===== config.mk =====
export PLATFORM = ihp-sg13g2
export DESIGN_NAME = motion_bbox_tracker_flat
export DESIGN_NICKNAME = d
export VERILOG_FILES = /design/src/rtl/motion_bbox_tracker_if.sv /design/src/rtl/motion_bbox_tracker.sv /design/src/flat_wrapper.sv
export SDC_FILE = /design/constraint.sdc
export NUM_CORES = 1
export LEC_CHECK = 0
export BUFFER_PORTS_ARGS = -buffer_cell sg13g2_buf_4
export CAP_MARGIN = 15
export CORE_MARGIN = 20
export CORE_UTILIZATION = 55
export CTS_CLUSTER_SIZE = 5
export DETAILED_ROUTE_END_ITERATION = 10
export GPL_TIMING_DRIVEN = 0
export PLACE_DENSITY_LB_ADDON = 0.1
export SLEW_MARGIN = 30
export SYNTH_ARGS = -nofsm -noshare
export SYNTH_HDL_FRONTEND = slang
export SYNTH_SLANG_ARGS = --single-unit

===== constraint.sdc =====
create_clock -name clk -period 3.3 [get_ports clk]
set_input_delay 0.66 -clock clk [delete_from_list [all_inputs] [get_ports clk]]
set_output_delay 0.66 -clock clk [all_outputs]
set_load 0.01 [all_outputs]

===== src/rtl/motion_bbox_tracker_if.sv =====
// Pixel-stream / bounding-box bundle for motion_bbox_tracker.
//   Pixel side (source -> tracker): frame_start, pix_valid, pix_xpos, pix_ypos, pix_bin
//   Box side (tracker -> overlay): box_xmin/xmax/ymin/ymax, box_valid, box_update, box_pix_cnt
// master: pixel source / box consumer. slave: the tracker.
interface motion_bbox_tracker_if #(
    parameter int unsigned COORD_W = 12,
    parameter int unsigned CNT_W   = 20
);
    logic               frame_start;
    logic               pix_valid;
    logic [COORD_W-1:0] pix_xpos;
    logic [COORD_W-1:0] pix_ypos;
    logic               pix_bin;

    logic [COORD_W-1:0] box_xmin;
    logic [COORD_W-1:0] box_xmax;
    logic [COORD_W-1:0] box_ymin;
    logic [COORD_W-1:0] box_ymax;
    logic               box_valid;
    logic               box_update;
    logic [CNT_W-1:0]   box_pix_cnt;

    modport master (
        output frame_start, pix_valid, pix_xpos, pix_ypos, pix_bin,
        input  box_xmin, box_xmax, box_ymin, box_ymax, box_valid, box_update, box_pix_cnt
    );

    modport slave (
        input  frame_start, pix_valid, pix_xpos, pix_ypos, pix_bin,
        output box_xmin, box_xmax, box_ymin, box_ymax, box_valid, box_update, box_pix_cnt
    );
endinterface


===== src/rtl/motion_bbox_tracker.sv =====
// Motion bounding-box tracker.
// Accumulates the bounding box of thresholded motion pixels over FRAME_ACC frames and
// publishes a registered box, a validity flag (>= MIN_PIX pixels) and a one-cycle update
// pulse at every window close.
// Ports:
//   clk        pixel clock
//   rst_n      asynchronous active-low reset
//   track_en_i tracking enable; low forces idle and clears box_valid
//   trk_io     slave side of motion_bbox_tracker_if (pixel stream in, box out)
module motion_bbox_tracker #(
    parameter int unsigned IMG_HDISP = 640,
    parameter int unsigned IMG_VDISP = 480,
    parameter int unsigned COORD_W   = 12,
    parameter int unsigned FRAME_ACC = 10,
    parameter int unsigned MIN_PIX   = 16,
    parameter int unsigned CNT_W     = 20
) (
    input  logic                    clk,
    input  logic                    rst_n,
    input  logic                    track_en_i,
    motion_bbox_tracker_if.slave    trk_io
);

    localparam int unsigned FRM_W = (FRAME_ACC > 1) ? $clog2(FRAME_ACC) : 1;
    localparam logic [FRM_W-1:0]   FrmLast = FRM_W'(FRAME_ACC - 1);
    localparam logic [COORD_W-1:0] XSent   = COORD_W'(IMG_HDISP);
    localparam logic [COORD_W-1:0] YSent   = COORD_W'(IMG_VDISP);
    localparam logic [CNT_W-1:0]   CntMax  = '1;
    localparam logic [CNT_W-1:0]   MinCnt  = CNT_W'(MIN_PIX);

    typedef enum logic [0:0] {StIdle, StAccum} state_e;

    typedef struct packed {
        logic [COORD_W-1:0] xmin;
        logic [COORD_W-1:0] xmax;
        logic [COORD_W-1:0] ymin;
        logic [COORD_W-1:0] ymax;
        logic [CNT_W-1:0]   cnt;
    } acc_t;

    state_e             state_q, state_d;
    logic [FRM_W-1:0]   frm_q, frm_d;
    acc_t               acc_q, acc_d;
    acc_t               sent, base, mrg;

    logic [COORD_W-1:0] box_xmin_q, box_xmin_d;
    logic [COORD_W-1:0] box_xmax_q, box_xmax_d;
    logic [COORD_W-1:0] box_ymin_q, box_ymin_d;
    logic [COORD_W-1:0] box_ymax_q, box_ymax_d;
    logic               box_valid_q, box_valid_d;
    logic               box_update_q, box_update_d;
    logic [CNT_W-1:0]   box_pix_cnt_q, box_pix_cnt_d;

    logic               hit;
    logic               close;

    // Accumulator merge: the current pixel is folded into either the running accumulators
    // or fresh sentinels (window open / window close), so a hit on a frame_start cycle
    // always lands in the window that frame_start opens.
    always_comb begin
        sent      = '0;
        sent.xmin = XSent;
        sent.ymin = YSent;

        hit   = trk_io.pix_valid & trk_io.pix_bin &
                (trk_io.pix_xpos < XSent) & (trk_io.pix_ypos < YSent);
        close = (state_q == StAccum) && trk_io.frame_start && (frm_q == FrmLast);

        base = ((state_q == StIdle) || close) ? sent : acc_q;
        mrg  = base;
        if (hit) begin
            if (trk_io.pix_xpos < base.xmin) mrg.xmin = trk_io.pix_xpos;
            if (trk_io.pix_xpos > base.xmax) mrg.xmax = trk_io.pix_xpos;
            if (trk_io.pix_ypos < base.ymin) mrg.ymin = trk_io.pix_ypos;
            if (trk_io.pix_ypos > base.ymax) mrg.ymax = trk_io.pix_ypos;
            // Saturating count: a huge window must not wrap below MIN_PIX.
            if (base.cnt != CntMax) mrg.cnt = base.cnt + 1'b1;
        end
    end

    always_comb begin
        state_d       = state_q;
        frm_d         = frm_q;
        acc_d         = acc_q;
        box_xmin_d    = box_xmin_q;
        box_xmax_d    = box_xmax_q;
        box_ymin_d    = box_ymin_q;
        box_ymax_d    = box_ymax_q;
        box_valid_d   = box_valid_q;
        box_update_d  = 1'b0;
        box_pix_cnt_d = box_pix_cnt_q;

        if (!track_en_i) begin
            // Disable drops the window in progress; the last box coordinates stay visible.
            state_d     = StIdle;
            frm_d       = '0;
            acc_d       = sent;
            box_valid_d = 1'b0;
        end else begin
            unique case (state_q)
                StIdle: begin
                    acc_d = sent;
                    if (trk_io.frame_start) begin
                        state_d = StAccum;
                        frm_d   = '0;
                        acc_d   = mrg;
                    end
                end
                StAccum: begin
                    acc_d = mrg;
                    if (close) begin
                        frm_d         = '0;
                        box_update_d  = 1'b1;
                        box_pix_cnt_d = acc_q.cnt;
                        if (acc_q.cnt >= MinCnt) begin
                            box_xmin_d  = acc_q.xmin;
                            box_xmax_d  = acc_q.xmax;
                            box_ymin_d  = acc_q.ymin;
                            box_ymax_d  = acc_q.ymax;
                            box_valid_d = 1'b1;
                        end else begin
                            box_valid_d = 1'b0;
                        end
                    end else if (trk_io.frame_start) begin
                        frm_d = frm_q + 1'b1;
                    end
                end
                default: state_d = StIdle;
            endcase
        end
    end

    always_ff @(posedge clk or negedge rst_n) begin
        if (!rst_n) begin
            state_q       <= StIdle;
            frm_q         <= '0;
            acc_q         <= '{xmin: XSent, xmax: '0, ymin: YSent, ymax: '0, cnt: '0};
            box_xmin_q    <= '0;
            box_xmax_q    <= '0;
            box_ymin_q    <= '0;
            box_ymax_q    <= '0;
            box_valid_q   <= 1'b0;
            box_update_q  <= 1'b0;
            box_pix_cnt_q <= '0;
        end else begin
            state_q       <= state_d;
            frm_q         <= frm_d;
            acc_q         <= acc_d;
            box_xmin_q    <= box_xmin_d;
            box_xmax_q    <= box_xmax_d;
            box_ymin_q    <= box_ymin_d;
            box_ymax_q    <= box_ymax_d;
            box_valid_q   <= box_valid_d;
            box_update_q  <= box_update_d;
            box_pix_cnt_q <= box_pix_cnt_d;
        end
    end

    assign trk_io.box_xmin    = box_xmin_q;
    assign trk_io.box_xmax    = box_xmax_q;
    assign trk_io.box_ymin    = box_ymin_q;
    assign trk_io.box_ymax    = box_ymax_q;
    assign trk_io.box_valid   = box_valid_q;
    assign trk_io.box_update  = box_update_q;
    assign trk_io.box_pix_cnt = box_pix_cnt_q;

endmodule


===== src/flat_wrapper.sv =====
// flat-port wrapper written by rule: the top's interface ports become plain ports
module motion_bbox_tracker_flat 
#(
    parameter int unsigned IMG_HDISP = 640,
    parameter int unsigned IMG_VDISP = 480,
    parameter int unsigned COORD_W   = 12,
    parameter int unsigned FRAME_ACC = 10,
    parameter int unsigned MIN_PIX   = 16,
    parameter int unsigned CNT_W     = 20
)
  (clk, rst_n, track_en_i, trk_io_frame_start, trk_io_pix_valid, trk_io_pix_xpos, trk_io_pix_ypos, trk_io_pix_bin, trk_io_box_xmin, trk_io_box_xmax, trk_io_box_ymin, trk_io_box_ymax, trk_io_box_valid, trk_io_box_update, trk_io_box_pix_cnt);
  motion_bbox_tracker_if #(.COORD_W(COORD_W), .CNT_W(CNT_W)) trk_io_i ();
  input  logic clk;
  input  logic rst_n;
  input  logic track_en_i;
  input wire logic [$bits(trk_io_i.frame_start)-1:0] trk_io_frame_start;
  input wire logic [$bits(trk_io_i.pix_valid)-1:0] trk_io_pix_valid;
  input wire logic [$bits(trk_io_i.pix_xpos)-1:0] trk_io_pix_xpos;
  input wire logic [$bits(trk_io_i.pix_ypos)-1:0] trk_io_pix_ypos;
  input wire logic [$bits(trk_io_i.pix_bin)-1:0] trk_io_pix_bin;
  output wire logic [$bits(trk_io_i.box_xmin)-1:0] trk_io_box_xmin;
  output wire logic [$bits(trk_io_i.box_xmax)-1:0] trk_io_box_xmax;
  output wire logic [$bits(trk_io_i.box_ymin)-1:0] trk_io_box_ymin;
  output wire logic [$bits(trk_io_i.box_ymax)-1:0] trk_io_box_ymax;
  output wire logic [$bits(trk_io_i.box_valid)-1:0] trk_io_box_valid;
  output wire logic [$bits(trk_io_i.box_update)-1:0] trk_io_box_update;
  output wire logic [$bits(trk_io_i.box_pix_cnt)-1:0] trk_io_box_pix_cnt;
  assign trk_io_i.frame_start = trk_io_frame_start;
  assign trk_io_i.pix_valid = trk_io_pix_valid;
  assign trk_io_i.pix_xpos = trk_io_pix_xpos;
  assign trk_io_i.pix_ypos = trk_io_pix_ypos;
  assign trk_io_i.pix_bin = trk_io_pix_bin;
  assign trk_io_box_xmin = trk_io_i.box_xmin;
  assign trk_io_box_xmax = trk_io_i.box_xmax;
  assign trk_io_box_ymin = trk_io_i.box_ymin;
  assign trk_io_box_ymax = trk_io_i.box_ymax;
  assign trk_io_box_valid = trk_io_i.box_valid;
  assign trk_io_box_update = trk_io_i.box_update;
  assign trk_io_box_pix_cnt = trk_io_i.box_pix_cnt;
  motion_bbox_tracker #(.IMG_HDISP(IMG_HDISP), .IMG_VDISP(IMG_VDISP), .COORD_W(COORD_W), .FRAME_ACC(FRAME_ACC), .MIN_PIX(MIN_PIX), .CNT_W(CNT_W)) u_core (.clk(clk), .rst_n(rst_n), .track_en_i(track_en_i), .trk_io(trk_io_i));
endmodule

===== ihp-sg13g2_excerpts/config.mk =====
# From ihp-sg13g2/config.mk (excerpt)
# A value set with ?= is a default, which the design's own settings replace.
export DONT_USE_CELLS += \
sg13g2_lgcp_1 \
sg13g2_sighold \
sg13g2_slgcp_1 \
sg13g2_dfrbp_2
export MIN_ROUTING_LAYER    ?= Metal2
export MAX_ROUTING_LAYER    ?= Metal5

===== ihp-sg13g2_excerpts/tech.lef =====
# From ihp-sg13g2/lef/sg13g2_tech.lef (excerpt)
LAYER Metal1
  TYPE ROUTING ;
  DIRECTION HORIZONTAL ;
  PITCH 0.42 ;
  WIDTH 0.16 ;
END Metal1
LAYER Metal2
  TYPE ROUTING ;
  DIRECTION VERTICAL ;
  PITCH 0.48 ;
  WIDTH 0.20 ;
END Metal2
LAYER Metal3
  TYPE ROUTING ;
  DIRECTION HORIZONTAL ;
  PITCH 0.42 ;
  WIDTH 0.20 ;
END Metal3
LAYER Metal4
  TYPE ROUTING ;
  DIRECTION VERTICAL ;
  PITCH 0.48 ;
  WIDTH 0.20 ;
END Metal4
LAYER Metal5
  TYPE ROUTING ;
  DIRECTION HORIZONTAL ;
  PITCH 0.42 ;
  WIDTH 0.20 ;
END Metal5
# From ihp-sg13g2/lef/sg13g2_stdcell.lef (excerpt)
SITE CoreSite
  CLASS CORE ;
  SIZE 0.48 BY 3.78 ;
END CoreSite

===== ihp-sg13g2_excerpts/setRC.tcl =====
# From ihp-sg13g2/setRC.tcl (excerpt)
# kohm/um and pF/um, for estimates until the routed wires are extracted.
set_layer_rc -layer Metal2 -resistance 2.53519E-03 -capacitance 1.69121E-04
set_layer_rc -layer Metal3 -resistance 1.54329E-03 -capacitance 1.82832E-04
set_layer_rc -layer Metal4 -resistance 6.31424E-04 -capacitance 1.66454E-04
set_layer_rc -layer Metal5 -resistance 6.84051E-04 -capacitance 8.57431E-05
set_wire_rc -signal -resistance 2.07259E-03 -capacitance 1.73072E-04
set_wire_rc -clock -resistance 2.48603E-03 -capacitance 1.44812E-04

===== ihp-sg13g2_excerpts/cells.lib =====
/* Excerpt of the cell library that the flow read, with its values unchanged. It holds, for a
   selection of cell families, the type with the most instances after synthesis (run 1). It also
   covers part of the worst setup path after layout (run 1). Delay tables are given for some arcs of
   that path, cut to the rows and columns near its slews and loads. Of an arc's conditions, only
   those that set its delay on the path are kept. The other tables are samples, cut to their first
   index points. Other cells, attributes and tables are omitted. */
/* ihp-sg13g2/lib/sg13g2_stdcell_typ_1p20V_25C.lib */
library (sg13g2_stdcell_typ_1p20V_25C) {
  delay_model : table_lookup;
  capacitive_load_unit (1,pf);
  leakage_power_unit : "1pW";
  time_unit : "1ns";
  voltage_unit : "1V";
  nom_temperature : 25;
  nom_voltage : 1.2;
  operating_conditions (sg13g2_stdcell_typ_1p20V_25C) {
    process : 1;
    temperature : 25;
    voltage : 1.2;
  }
  lu_table_template (TIMING_DELAY_7x7ds1) {
    variable_1 : input_net_transition;
    variable_2 : total_output_net_capacitance;
  }
  power_lut_template (passive_POWER_7x1ds1) {
    variable_1 : input_transition_time;
  }
  cell (sg13g2_a21o_1) {
    area : 12.7008;
    pin (X) {
      direction : "output";
      function : "((A1*A2)+B1)";
      timing () {
        related_pin : "B1";
        timing_sense : positive_unate;
        timing_type : combinational;
        when : "(A1 * !A2)";
        cell_fall (TIMING_DELAY_7x7ds1) {
          index_1 ("0.0186, 0.0966");
          index_2 ("0.001, 0.0234");
          values ( \
            "0.0901402, 0.154753", \
            "0.12255, 0.187535" \
          );
        }
      }
    }
    pin (A1) {
      direction : "input";
      capacitance : 0.00271758;
    }
    pin (A2) {
      direction : "input";
      capacitance : 0.00280734;
    }
    pin (B1) {
      direction : "input";
      capacitance : 0.00263163;
    }
  }
  cell (sg13g2_buf_2) {
    area : 9.072;
    pin (X) {
      direction : "output";
      function : "A";
      timing () {
        related_pin : "A";
        timing_sense : positive_unate;
        timing_type : combinational;
        cell_fall (TIMING_DELAY_7x7ds1) {
          index_1 ("0.0186, 0.0966, 0.174, 0.3294");
          index_2 ("0.001, 0.0468");
          values ( \
            "0.0610477, 0.122568", \
            "0.0973287, 0.160149", \
            "0.121182, 0.185907", \
            "0.154834, 0.224317" \
          );
        }
      }
    }
    pin (A) {
      direction : "input";
      capacitance : 0.00261926;
    }
  }
  cell (sg13g2_dfrbpq_1) {
    area : 48.9888;
    cell_leakage_power : 510.516;
    pin (Q) {
      direction : "output";
      function : "IQ";
    }
    pin (CLK) {
      direction : "input";
      capacitance : 0.00276968;
      internal_power () {
        rise_power (passive_POWER_7x1ds1) {
          index_1 ("0.0186, 0.0966");
          values ( \
            "0.0110468, 0.0106605" \
          );
        }
      }
    }
    pin (D) {
      direction : "input";
      capacitance : 0.00141962;
    }
    pin (RESET_B) {
      direction : "input";
      capacitance : 0.00508666;
    }
    ff (IQ,IQN) {
      clear : "RESET_B'";
      clocked_on : "CLK";
      next_state : "D";
    }
  }
  cell (sg13g2_nand2_1) {
    area : 7.2576;
    cell_leakage_power : 81.2456;
    pin (Y) {
      direction : "output";
      function : "!(A*B)";
      timing () {
        related_pin : "B";
        timing_sense : negative_unate;
        timing_type : combinational;
        cell_rise (TIMING_DELAY_7x7ds1) {
          index_1 ("0.0966, 0.174, 0.3294");
          index_2 ("0.001, 0.0234, 0.039");
          values ( \
            "0.0522366, 0.133473, 0.178013", \
            "0.0659379, 0.1681, 0.217453", \
            "0.0840519, 0.222351, 0.284003" \
          );
        }
      }
    }
    pin (A) {
      direction : "input";
      capacitance : 0.00288593;
    }
    pin (B) {
      direction : "input";
      capacitance : 0.00297812;
    }
  }
  cell (sg13g2_nor2_1) {
    area : 7.2576;
    cell_leakage_power : 82.9235;
    pin (Y) {
      direction : "output";
      function : "!(A+B)";
    }
    pin (A) {
      direction : "input";
      capacitance : 0.00304068;
    }
    pin (B) {
      direction : "input";
      capacitance : 0.00291906;
    }
  }
  cell (sg13g2_nor3_1) {
    area : 9.072;
    pin (Y) {
      direction : "output";
      function : "!(A+B+C)";
      timing () {
        related_pin : "B";
        timing_sense : negative_unate;
        timing_type : combinational;
        cell_fall (TIMING_DELAY_7x7ds1) {
          index_1 ("0.0966, 0.174, 0.3294, 0.6408");
          index_2 ("0.001, 0.0234");
          values ( \
            "0.0555303, 0.123415", \
            "0.071386, 0.158705", \
            "0.0924749, 0.211859", \
            "0.12004, 0.28928" \
          );
        }
      }
    }
    pin (A) {
      direction : "input";
      capacitance : 0.00301098;
    }
    pin (B) {
      direction : "input";
      capacitance : 0.00302226;
    }
    pin (C) {
      direction : "input";
      capacitance : 0.00289876;
    }
  }
  cell (sg13g2_o21ai_1) {
    area : 9.072;
    cell_leakage_power : 126.64;
    pin (Y) {
      direction : "output";
      function : "!((A1+A2)*B1)";
    }
    pin (A1) {
      direction : "input";
      capacitance : 0.00337155;
    }
    pin (A2) {
      direction : "input";
      capacitance : 0.0033406;
    }
    pin (B1) {
      direction : "input";
      capacitance : 0.00320963;
    }
  }
}

Yosys cells after proc, flatten, opt, wreduce, memory -nomap -nowiden --
Cells that the tools add are included.
Cells by class: equality and inequality tests 6, mux-type cells 25, reduce and logical (&&, ||, !) cells 7, div/mod/pow operators 0, multiply operators 0, shift-type cells 0, bitwise logic cells 4, $lt $le $gt $ge 7, $add $sub $neg 2
Operator list (number):
- 2-to-1 mux 68 bit | 4
- one-hot mux 68 bit (2 select lines) | 1
- 2-to-1 mux 12 bit | 4
- > comparator 12 bit | 2
- < comparator 12 bit | 2
- adder 20 x 1 -> 20 bit, second input constant | 1
- greater-or-equal comparator 20 x 5 -> 1 bit, second input constant | 1
- 2-to-1 mux 20 bit | 1
- != test 20 bit, second input constant | 1
- 2-to-1 mux 4 bit | 4
- < comparator 12 x 10 -> 1 bit, second input constant | 1
- < comparator 12 x 9 -> 1 bit, second input constant | 1
- 2-to-1 mux 1 bit | 10
- one-hot mux 4 bit (2 select lines) | 1
- adder 4 x 1 -> 4 bit, second input constant | 1
- == test 4 bit, second input constant | 1
- != test 2 x 1 -> 1 bit, second input constant | 2
- != test 4 bit, second input constant | 1
- AND reduction 2 bit | 2
- AND reduction 4 bit | 1
- bitwise AND 1 bit | 3
- != test 3 bit, second input constant | 1
- AND reduction 3 bit | 1
- logical AND 1 bit | 2
- 2 further kinds | 2
Storage, ports and cells: bits in registers 143, latch bits 0, bits in read-only memories 0, memories 0, memory bits (writable) 0

Depth between registers and ports, before layout --
Gate-level depths: netlist (run 1).
depth in word-level cells 10, mapped depth 15, depth with buffers taken out 9

Worst setup path after synthesis (run 1) --
No wires, ideal clock.
path kind input to register, start point input trk_io_pix_xpos[8], end point register u_core.acc_q[14] (netlist name), required time 3.182 ns, path buffers 4, arrival time 2.270 ns, cell stages on the path 13, path slack 0.911 ns, cell sequence buf_4 o21ai_1 nand4_1 or4_1 nor4_2 and3_1 buf_2 and4_1 buf_2 nand3_1 buf_4 nand4_1 and3_1
RTL lines:
- start, declared | RTL line flat_wrapper.sv:18 | input wire logic [$bits(trk_io_i.pix_xpos)-1:0] trk_io_pix_xpos;
- end signal, assigned | RTL line motion_bbox_tracker.sv:137 | acc_q <= '{xmin: XSent, xmax: '0, ymin: YSent, ymax: '0, cnt: '0};
- end, declared | RTL line motion_bbox_tracker.sv:43 | acc_t acc_q, acc_d;

Cells and area after synthesis (run 1), for the excerpt's cell types --
Cells by type:
- dfrbpq_1 | number 143, area 7005.4 um^2
- nand2_1 | number 85, area 616.9 um^2
- o21ai_1 | number 73, area 662.3 um^2
- nor2_1 | number 67, area 486.3 um^2
- nor3_1 | number 32, area 290.3 um^2
- a21o_1 | number 24, area 304.8 um^2
- buf_2 | number 19, area 172.4 um^2
- other types (26) | number 427, area 4568.1 um^2
- all cells | number 870, area 14106.4 um^2

Slew, load and delay along the final worst setup path (run 1) --
Loads are pin plus wire capacitance. Wire resistance can move a delay away from a plain table lookup.
Start of the path: path kind input to register, arrival at the input port 0.6600 ns
Arcs:
- buf_2 | arc A to X, edges rise to rise, wire delay to the input 0.0002 ns, input transition 0.0004 ns, load 0.0318 pF, arc delay 0.0939 ns, output arrival 0.7541 ns
- nand2_1 | arc A to Y, edges rise to fall, wire delay to the input 0.0004 ns, input transition 0.0734 ns, load 0.0213 pF, arc delay 0.1430 ns, output arrival 0.8976 ns
- nor3_2 | arc B to Y, edges fall to rise, wire delay to the input 0.0004 ns, input transition 0.1365 ns, load 0.0550 pF, arc delay 0.3479 ns, output arrival 1.2458 ns
- nor2_1 | arc B to Y, edges rise to fall, wire delay to the input 0.0008 ns, input transition 0.3683 ns, load 0.0096 pF, arc delay 0.1261 ns, output arrival 1.3728 ns
- buf_2 | arc A to X, edges fall to fall, wire delay to the input 0.0000 ns, input transition 0.0945 ns, load 0.0228 pF, arc delay 0.1260 ns, output arrival 1.4988 ns
- buf_1 | arc A to X, edges fall to fall, wire delay to the input 0.0002 ns, input transition 0.0481 ns, load 0.0473 pF, arc delay 0.1738 ns, output arrival 1.6729 ns
- buf_2 | arc A to X, edges fall to fall, wire delay to the input 0.0003 ns, input transition 0.1507 ns, load 0.0252 pF, arc delay 0.1477 ns, output arrival 1.8210 ns
- buf_1 | arc A to X, edges fall to fall, wire delay to the input 0.0001 ns, input transition 0.0536 ns, load 0.0491 pF, arc delay 0.1802 ns, output arrival 2.0013 ns
- nand2_1 | arc B to Y, edges fall to rise, wire delay to the input 0.0002 ns, input transition 0.1562 ns, load 0.0039 pF, arc delay 0.0756 ns, output arrival 2.0770 ns
- buf_1 | arc A to X, edges rise to rise, wire delay to the input 0.0000 ns, input transition 0.0545 ns, load 0.0137 pF, arc delay 0.1024 ns, output arrival 2.1794 ns
- buf_1 | arc A to X, edges rise to rise, wire delay to the input 0.0001 ns, input transition 0.0645 ns, load 0.0514 pF, arc delay 0.2129 ns, output arrival 2.3924 ns
- buf_1 | arc A to X, edges rise to rise, wire delay to the input 0.0003 ns, input transition 0.2140 ns, load 0.0266 pF, arc delay 0.1875 ns, output arrival 2.5802 ns
- buf_1 | arc A to X, edges rise to rise, wire delay to the input 0.0001 ns, input transition 0.1152 ns, load 0.0595 pF, arc delay 0.2543 ns, output arrival 2.8346 ns
- nor3_1 | arc B to Y, edges rise to fall, wire delay to the input 0.0015 ns, input transition 0.2463 ns, load 0.0058 pF, arc delay 0.1031 ns, output arrival 2.9393 ns
- a21o_1 | arc B1 to X, edges fall to fall, wire delay to the input 0.0001 ns, input transition 0.0694 ns, load 0.0024 pF, arc delay 0.1152 ns, output arrival 3.0546 ns
At the end point: arrival time 3.0546 ns, required time 3.5554 ns, path slack 0.5009 ns

==> results_dict.tcl, run 1 <==
set metrics [dict create \
    switching_share_pct 16.6 \
    drive_gt1_share_pct 15.4 \
    ant_nets 0 \
    finalWorstSetupSlack_ns 0.501 \
    tightestPinTransition_ns 0.471 \
    core-area_sq_um 24800 \
    grt.overflow.total 0 \
    critPathBufInv 9 \
    outcome "complete, but fails checks" \
    clock_skew_ns 0.00557 \
    via_count 7343 \
    critPathMaxStageDelay_ns 0.35 \
    cts_tree "built" \
    netlist_area_sq_um 14100 \
    slew_violations 0 \
    min_to "u_core.trk_io.box_ymin[5]$_DFFE_PN0P_" \
    clkSinkCount 143 \
    synth_cell_type_count 33 \
    design_area_sq_um 17400 \
    worstReg2RegStart "u_core.frm_q[0]$_DFFE_PN0P_" \
    ios 100 \
    maxCapViolCount 0 \
    post-dp-hpwl_microns 26900 \
    crit_chain "buf_2 > nand2_1 > nor3_2 > nor2_1 > buf_2 > buf_1 > buf_2 > buf_1 > nand2_1 > buf_1 > buf_1 > buf_1 > buf_1 > nor3_1 > a21o_1" \
    p_leak_nw 580 \
    postSynthAreaPerCell_sq_um 16.2 \
    endpoint_kind "flop" \
    grt_max_degree 17 \
    clk_latency_ns 0.37 \
    path_depth 15 \
    clk_pin_slew_worst_paths_ns 0.02 \
    startpoint "trk_io_frame_start" \
    combPwrFrac_pct 3.6 \
    cts_setup_buffers 0 \
    cts_hold_buffers 0 \
    timing.rr.end "u_core.acc_q[46]$_DFF_PN0_" \
    cts_max_level 5 \
    power_density_nw_per_um2 265 \
    holdCritPathClass "reg2reg" \
    cp_slowest_cell "nor3_2" \
    portBuffers 81 \
    fp.dieW_microns 200 \
    worstHoldStart "u_core.trk_io.box_ymin[5]$_DFFE_PN0P_" \
    nets 1103 \
    ys_ff_latch 143 \
    criticalPathCategory "in2reg" \
    place_area_sq_um 15800 \
    fin_crit_ns 2.80 \
    p_clk_share_pct 45.4 \
    tns_ns 0 \
    synth_flop_cell "dfrbpq_1" \
    post-route-period-util_pct 84.8 \
    switchingPower_uw 765 \
    gp_congestion 0.541 \
    n_fill_cell 1166 \
    hold_viol_final 0 \
    syn2layout_area_growth_pct 23.2 \
    wirelength_microns 34400 \
    dp_slack_ns 0.116 \
    grt_use_total_pct 11.5 \
    synth_warnings 1 \
    crit_top_cell "buf_1" \
    vias_per_cell 6.76 \
    arrival_ns 3.05 \
    max-clock-path-buffers 3 \
    worst-r2r-cell-count 15 \
    final_util_pct 70.2 \
    max_slew_margin_pct 81.2 \
    layout_commonest_cell "dfrbpq_1" \
    firstDrtPassIters 4 \
    grt_pass1_vias 7208 \
    clock-root-buffer "buf_8" \
    drv_fanout 1 \
    fmax_ghz 0.357 \
    min_path_cells 2 \
    cts_resized 0 \
    drt-initial-drc-count 558 \
    num_antenna_cells 0 \
    dieHeight_microns 200 \
    vdd_drop_max_mv 6.03 \
    antenna_found_initial 0 \
    drcViolationCount 0 \
    wl_per_cell_microns 31.6 \
    setup_viol 0 \
    row_count 41 \
    seqPwrFrac_pct 50.9 \
    power.internal_mw 3.85 \
    synth_nets 900 \
    ff2ff_setup_slack_ns 0.61 \
    violations "fanout limit" \
    grt_pass1_wl_microns 51900 \
    worst_setup_path_start_kind "primary input" \
    rsz0062_at_grt "no" \
    required_ns 3.56 \
    whs_ns 0.283 \
    taps 0 \
    cts_buffers 49 \
    cp_top_family "buffers and inverters" \
    dieArea_sq_um 40100 \
    seq_area_frac_synth_pct 49.7 \
    cp_max_fo 8 \
    synth_cells 870 \
    start_util_pct 56.9 \
    final_cell_mix "dfrbpq_1 (143), buf_1 (129), nand2_1 (85), buf_4 (83), o21ai_1 (73)" \
]
[tightest hold or removal path: cells and delay by family (launching register included)]
kind | cells | cell delay [ns]
flops | 1 | 0.18
simple gates | 1 | 0.04
compound gates | 1 | 0.04
[cell families (layout without fill, tap and decap cells)]
| group | Yosys count | after routing | share of synthesized area [%] |
|---|---|---|---|
| AND/OR/NAND/NOR | 343 | 343 | 21.4 |
| buffers and inverters | 132 | 348 | 6.59 |
| AO/OA/AOI/OAI | 179 | 179 | 13.4 |
| XOR/XNOR | 19 | 19 | 1.96 |
| multiplexers | 54 | 54 | 6.95 |
| flip-flops | 143 | 143 | 49.7 |
[synth_stat cells (2+ instances only)]
cell	number	area, sq um
mux2_1	54	980
and3_1	4	50.8
a22oi_1	14	152
nor2_2	2	21.8
inv_1	52	283
nor4_1	15	163
nor2_1	67	486
nor2b_1	14	127
buf_1	58	421
nand2_1	85	617
buf_4	2	29.0
nand3_1	39	354
nand2b_1	13	118
and4_1	3	43.5
dfrbpq_1	143	7010
nor4_2	2	43.5
xor2_1	9	131
a21oi_1	39	354
nand3b_1	8	102
a221oi_1	19	276
nor3_1	32	290
o21ai_1	73	662
or4_1	4	58.1
buf_2	19	172
a21oi_2	10	145
or2_1	8	72.6
nand4_1	21	229
xnor2_1	10	145
a21o_1	24	305
and2_1	24	218
[stage by stage]
step	power (mW)	std cells
final	4.61	1086
after detailed placement	2.53	1022
after floorplan	2.45	870
after CTS	4.61	1086
after global placement	2.51	951
after global routing	4.72	1086
[final cells by class]
| cell class | count | area [sq um] | share of cell area, % |
|---|---|---|---|
| Buffer | 80 | 646 | 3.72 |
| Clock buffer | 49 | 1500 | 8.65 |
| Clock inverter | 15 | 81.6 | 0.470 |
| Inverter | 52 | 283 | 1.63 |
| Multi-Input combinational cell | 595 | 6170 | 35.5 |
| Sequential cell | 143 | 7010 | 40.3 |
| Timing Repair Buffer | 152 | 1690 | 9.73 |
[power by group through the flow]
stage	registers (mW)	clock network (mW)	logic, mW
final	2.35	2.09	0.168
after detailed placement	2.37	0	0.164
after CTS	2.35	2.10	0.165
after floorplan	2.37	0	0.0794
after global placement	2.37	0	0.140
after global routing	2.35	2.19	0.182
[how the worst max path moves through the flow]
stage                                       endpoint
after detailed placement  u_core.acc_q[46]$_DFF_PN0_
after CTS                 u_core.acc_q[46]$_DFF_PN0_
after floorplan           u_core.acc_q[14]$_DFF_PN0_
final                     u_core.acc_q[46]$_DFF_PN0_
after global placement     u_core.acc_q[2]$_DFF_PN0_
after global routing      u_core.acc_q[50]$_DFF_PN0_
[flip-flops by register name, indices dropped and copies added, names as in the netlist]
register	flops
u_core.trk_io.box_ymin	12
u_core.frm_q	4
u_core.trk_io.box_xmax	12
u_core.trk_io.box_ymax	12
u_core.trk_io.box_pix_cnt	20
u_core.trk_io.box_update	1
u_core.trk_io.box_valid	1
u_core.trk_io.box_xmin	12
u_core.acc_q	68
u_core.state_q	1
[routing by layer]
| metal | global-route usage (%) | routed length, microns | vias to the layer above |
|---|---|---|---|
| Metal5 | 0 | 109 | - |
| Metal4 | 1.04 | 2530 | 13 |
| Metal3 | 18.4 | 15300 | 398 |
| Metal2 | 27.8 | 16400 | 3390 |
| Metal1 | - | - | 3542 |
(Power assumes the default switching activity.)
==> inputs of run 2 (changes only) <==
==> constraint.sdc (replaced) <==
create_clock -name clk -period 2.85 [get_ports clk]
set_input_delay 0.57 -clock clk [delete_from_list [all_inputs] [get_ports clk]]
set_output_delay 0.57 -clock clk [all_outputs]
set_load 0.01 [all_outputs]
==> run 2 against run 1 <==
Effect of this change:
- critical path depth is the same
- first-iteration DRC count grew 7.0%
- via count grew 0.53%
- sequential power grew 16%
- the flow still finishes with violations (fanout limit)
- register-to-register slack lost 0.44 ns
- combinational power grew 16%
==> results_dict.tcl, run 2 (synthesis gave the netlist of run 1 again) <==
set metrics [dict create \
    outcome "complete, but fails checks" \
    violations "fanout limit" \
    final_cell_mix "dfrbpq_1 (143), buf_1 (133), nand2_1 (85), buf_4 (83), o21ai_1 (73)" \
    grt_max_degree 17 \
    cts_buffers 49 \
    maxCapViolCount 0 \
    holdCritPathClass "reg2reg" \
    wl_per_cell_microns 31.5 \
    drt-initial-drc-count 597 \
    crit_chain "buf_1 > buf_1 > inv_1 > nor2_1 > buf_2 > buf_1 > buf_2 > buf_1 > a21o_1 > a221oi_1 > a21oi_1 > buf_2 > buf_1 > nand3_1 > o21ai_1" \
    post-route-period-util_pct 94.2 \
    grt_use_total_pct 11.5 \
    finalWorstSetupSlack_ns 0.165 \
    crit_top_cell "buf_1" \
    clkSinkCount 143 \
    p_clk_share_pct 45.4 \
    dieArea_sq_um 40100 \
    via_count 7382 \
    cts_max_level 5 \
    syn2layout_area_growth_pct 23.4 \
    ff2ff_setup_slack_ns 0.17 \
    design_area_sq_um 17400 \
    switching_share_pct 16.6 \
    dieHeight_microns 200 \
    cp_slowest_cell "a21oi_1" \
    power.internal_mw 4.45 \
    clock-root-buffer "buf_8" \
    drv_fanout 1 \
    wl_metal3_microns 15300 \
    rsz0062_at_grt "no" \
    clk_latency_ns 0.37 \
    fmax_ghz 0.372 \
    vdd_drop_max_mv 10.9 \
    top_layer_used "Metal5" \
    worstHoldStart "u_core.trk_io.box_ymin[5]$_DFFE_PN0P_" \
    worstReg2RegStart "u_core.state_q$_DFF_PN0_" \
    arrival_ns 2.93 \
    drive_gt1_share_pct 15.3 \
    worst_setup_path_start_kind "flop" \
    critPathMaxStageDelay_ns 0.32 \
    grt_pass1_vias 7208 \
    tns_ns 0 \
    endpoint_kind "flop" \
    criticalPathCategory "reg2reg" \
    max-clock-path-buffers 3 \
    worst-r2r-cell-count 15 \
    switchingPower_uw 887 \
    antenna_found_initial 0 \
    largest_reg_flops 68 \
    grt.overflow.total 0 \
    core-area_sq_um 24800 \
    combPwrFrac_pct 3.6 \
    p_leak_nw 579 \
    vias_per_cell 6.77 \
    cts_tree "built" \
    ios 100 \
    wirelength_microns 34300 \
    layout_commonest_cell "dfrbpq_1" \
    power_density_nw_per_um2 307 \
    slew_violations 0 \
    max_slew_margin_pct 80.8 \
    portBuffers 81 \
    hold_viol_final 0 \
    place_area_sq_um 15800 \
    num_antenna_cells 0 \
    wl_metal4_microns 2530 \
    firstDrtPassIters 4 \
    clk_pin_slew_worst_paths_ns 0.03 \
    row_count 41 \
    post-dp-hpwl_microns 26900 \
    grt_pass1_wl_microns 51900 \
    metal2Wirelength_microns 16400 \
    fin_crit_ns 2.68 \
    timing.rr.end "u_core.acc_q[34]$_DFF_PN0_" \
    cts_hold_buffers 0 \
    cp_max_fo 8 \
    gp_congestion 0.541 \
    start_util_pct 56.9 \
    clock_skew_ns 0.00443 \
    setup_viol 0 \
    seqPwrFrac_pct 50.9 \
    taps 0 \
    nets 1107 \
    min_path_cells 2 \
    dp_slack_ns -0.244 \
    tightestPinTransition_ns 0.481 \
    min_to "u_core.trk_io.box_ymin[5]$_DFFE_PN0P_" \
    fp.dieW_microns 200 \
    drcViolationCount 0 \
    required_ns 3.09 \
    ant_nets 0 \
    top_register "u_core.acc_q" \
    n_fill_cell 1165 \
]
## run 2: worst max-delay path: cells and delay by family (launching register included)
family	cells	cell delay (ns)
simple gates	2	0.25
buf+inv	9	1.49
flops	1	0.17
compound gates	4	0.65
## run 2: area by class of cell
type | instances | area [sq um] | share of cell area [%]
Sequential cell | 143 | 7010 | 40.2
Multi-Input combinational cell | 595 | 6170 | 35.4
Timing Repair Buffer | 156 | 1720 | 9.88
Clock buffer | 49 | 1500 | 8.64
Buffer | 80 | 646 | 3.71
Inverter | 52 | 283 | 1.63
Clock inverter | 15 | 81.6 | 0.469
## run 2: worst max-delay path by stage
| stage | end | start |
|---|---|---|
| 2_1_floorplan | u_core.acc_q[14]$_DFF_PN0_ | trk_io_pix_xpos[8] |
| 3_3_place_gp | u_core.acc_q[2]$_DFF_PN0_ | trk_io_pix_ypos[9] |
| 5_1_grt | u_core.acc_q[32]$_DFF_PN0_ | u_core.state_q$_DFF_PN0_ |
| 6_report | u_core.acc_q[34]$_DFF_PN0_ | u_core.state_q$_DFF_PN0_ |
| 3_5_place_dp | u_core.acc_q[46]$_DFF_PN0_ | trk_io_frame_start |
| 4_1_cts | u_core.acc_q[46]$_DFF_PN0_ | trk_io_frame_start |
## run 2: through the flow
stage               instances  hold WS [ns]  power [mW]  utilization [%]
global route             1090         0.298        5.46             70.3
floorplan                 870         0.265        2.84                -
CTS                      1086         0.286        5.34             70.2
finish                   1090         0.283        5.34             70.3
detailed placement       1022         0.278        2.93             63.8
global placement          951         0.274        2.91             61.7
## run 2: power groups by stage
stage,logic (mW),clock network (mW),registers [mW]
3_3_place_gp,0.162,0,2.75
3_5_place_dp,0.190,0,2.74
6_report,0.195,2.43,2.72
2_1_floorplan,0.0919,0,2.75
5_1_grt,0.211,2.53,2.72
4_1_cts,0.191,2.43,2.72
## run 2: routing by layer
metal   vias to the layer above  global-route usage [%]
Metal4                        8                    1.04
Metal2                     3442                    27.8
Metal1                     3550                       -
Metal3                      382                    18.4
Metal5                        -                       0
## run 2: what timing repair did
action	4_1_cts	5_1_grt
setup buffers	0	4
setup endpoints to repair	0	6
resized for setup	0	0
==> inputs of run 3 (changes only) <==
--- a/config.mk
+++ b/config.mk
@@ -12,7 +12,7 @@
 export CTS_CLUSTER_SIZE = 5
 export DETAILED_ROUTE_END_ITERATION = 10
 export GPL_TIMING_DRIVEN = 0
-export PLACE_DENSITY_LB_ADDON = 0.1
+export PLACE_DENSITY = 0.8
 export SLEW_MARGIN = 30
 export SYNTH_ARGS = -nofsm -noshare
 export SYNTH_HDL_FRONTEND = slang
==> run 3 against run 2 <==
Effect of this change:
- the run still ends with fanout limit unresolved
- first-iteration DRC count fell by 18%
- non-clock buffer count decreased by 3
- global-route usage decreased by 0.32 points
- final cell count fell by 0.28%
- design area barely moved
- total power decreased by 0.26%
- fmax decreased by 0.76%
- via count fell by 1.9%
- die area is the same
- register-to-register slack about the same
- core utilization decreased by 0.066 points
==> results_dict.tcl, run 3 (synthesis gave the netlist of run 1 again) <==
set metrics [dict create \
    arrival_ns 2.95 \
    register_area_sq_um 7010 \
    fp.dieW_microns 200 \
    start_util_pct 56.9 \
    fmax_ghz 0.370 \
    p_leak_nw 590 \
    grt_use_total_pct 11.2 \
    stdcell_count 1087 \
    tightestPinTransition_ns 0.365 \
    wirelength_microns 33500 \
    finalWorstSetupSlack_ns 0.145 \
    vdd_drop_max_mv 16.9 \
    drive_gt1_share_pct 15.5 \
    taps 0 \
    endpoint_kind "flop" \
    vias_per_cell 6.66 \
    core-area_sq_um 24800 \
    grt_pass1_wl_microns 50800 \
    clk_pin_slew_worst_paths_ns 0.02 \
    required_ns 3.10 \
    timing.rr.end "u_core.acc_q[27]$_DFF_PN0_" \
    slew_violations 0 \
    grt_max_degree 17 \
    place_inst 1023 \
    multiInputGateArea_sq_um 6180 \
    via_count 7241 \
    dieHeight_microns 200 \
    syn2layout_area_growth_pct 23.3 \
    firstDrtPassIters 5 \
    fin_crit_ns 2.71 \
    row_count 41 \
    drt-initial-drc-count 492 \
    clock-root-buffer "buf_8" \
    whs_ns 0.282 \
    hold_viol_final 0 \
    ios 100 \
    holdCritPathClass "reg2reg" \
    portBuffers 81 \
    antenna_found_initial 0 \
    grt.overflow.total 0 \
    post-dp-hpwl_microns 25500 \
    largest_reg_flops 68 \
    wl_per_cell_microns 30.8 \
    clock_skew_ns 0.00665 \
    min_to "u_core.trk_io.box_ymax[0]$_DFFE_PN0P_" \
    clkSinkCount 143 \
    cp_max_fo 8 \
    n_fill_cell 1119 \
    maxCapViolCount 0 \
    cts_tree "built" \
    ff2ff_setup_slack_ns 0.17 \
    ant_nets 0 \
    grt_pass1_vias 7246 \
    cts_buffers 49 \
    cts_resized 0 \
    num_antenna_cells 0 \
    violations "fanout limit" \
    final_cell_mix "dfrbpq_1 (143), buf_1 (130), nand2_1 (85), buf_4 (83), o21ai_1 (73)" \
    setup_viol 0 \
    drv_fanout 1 \
    outcome "complete, but fails checks" \
    cts_setup_buffers 0 \
    cts_max_level 5 \
    max_slew_margin_pct 85.5 \
    dp_slack_ns -0.158 \
    dieArea_sq_um 40100 \
    criticalPathCategory "in2reg" \
    nets 1104 \
    drcViolationCount 0 \
    power_density_nw_per_um2 306 \
    worst-r2r-cell-count 17 \
    post-route-period-util_pct 94.9 \
    max-clock-path-buffers 3 \
    clk_latency_ns 0.37 \
    layout_commonest_cell "dfrbpq_1" \
    gp_congestion 0.515 \
    rsz0062_at_grt "no" \
    worst_setup_path_start_kind "primary input" \
    top_register "u_core.acc_q" \
    cts_hold_buffers 0 \
    worstReg2RegStart "u_core.frm_q[0]$_DFFE_PN0P_" \
    worstHoldStart "u_core.trk_io.box_ymax[0]$_DFFE_PN0P_" \
    min_path_cells 2 \
]
[run 3: metal layers]
| metal | routed length [microns] | track usage [%] | share of wire (%) |
|---|---|---|---|
| Metal5 | 18 | 0 | 0.054 |
| Metal4 | 2240 | 0.536 | 6.7 |
| Metal3 | 15200 | 18.4 | 46 |
| Metal2 | 16000 | 26.8 | 48 |
[run 3: area by class of cell]
| class | count | share of cell area, % |
|---|---|---|
| plain buffers | 80 | 3.71 |
| clock buffers | 49 | 8.65 |
| clock inverters | 15 | 0.469 |
| inverters | 52 | 1.63 |
| multi-input cells | 595 | 35.5 |
| flip-flops and latches | 143 | 40.3 |
| repair buffers | 153 | 9.76 |
[run 3: report_power, final]
| group | total [mW] | switching, mW | internal [mW] |
|---|---|---|---|
| clock network | 2.41 | 0.735 | 1.68 |
| logic | 0.193 | 0.138 | 0.0551 |
| registers | 2.72 | 0.000908 | 2.72 |
[run 3: worst max path at each step]
stage	from	to	slack (ns)
detailed placement	trk_io_frame_start	u_core.acc_q[27]$_DFF_PN0_	-0.16
floorplan	trk_io_pix_xpos[8]	u_core.acc_q[14]$_DFF_PN0_	0.55
finish	trk_io_frame_start	u_core.acc_q[52]$_DFF_PN0_	0.14
global route	u_core.frm_q[0]$_DFFE_PN0P_	u_core.acc_q[27]$_DFF_PN0_	0.02
CTS	u_core.state_q$_DFF_PN0_	u_core.acc_q[34]$_DFF_PN0_	0.17
global placement	trk_io_pix_xpos[8]	u_core.acc_q[2]$_DFF_PN0_	0.21
[run 3: worst max-delay path, stage by stage]
cell and delay (ns):
buf_2 0.10, nand2_1 0.13, nor3_2 0.34, nor2_1 0.15, buf_2 0.13, buf_1 0.18
buf_2 0.15, buf_1 0.17, nand2_1 0.07, buf_1 0.09, buf_1 0.22, buf_1 0.19
buf_1 0.25, nor3_1 0.10, a21o_1 0.12
[run 3: through the flow]
stage	util [%]	area [sq um]	power, mW	TNS [ns]
after detailed placement	63.8	15800	2.93	-2.25
final	70.2	17400	5.33	0
after floorplan	-	14100	2.84	0
after global placement	61.7	15300	2.91	0
after global routing	70.2	17400	5.46	0
after CTS	70.2	17400	5.33	0
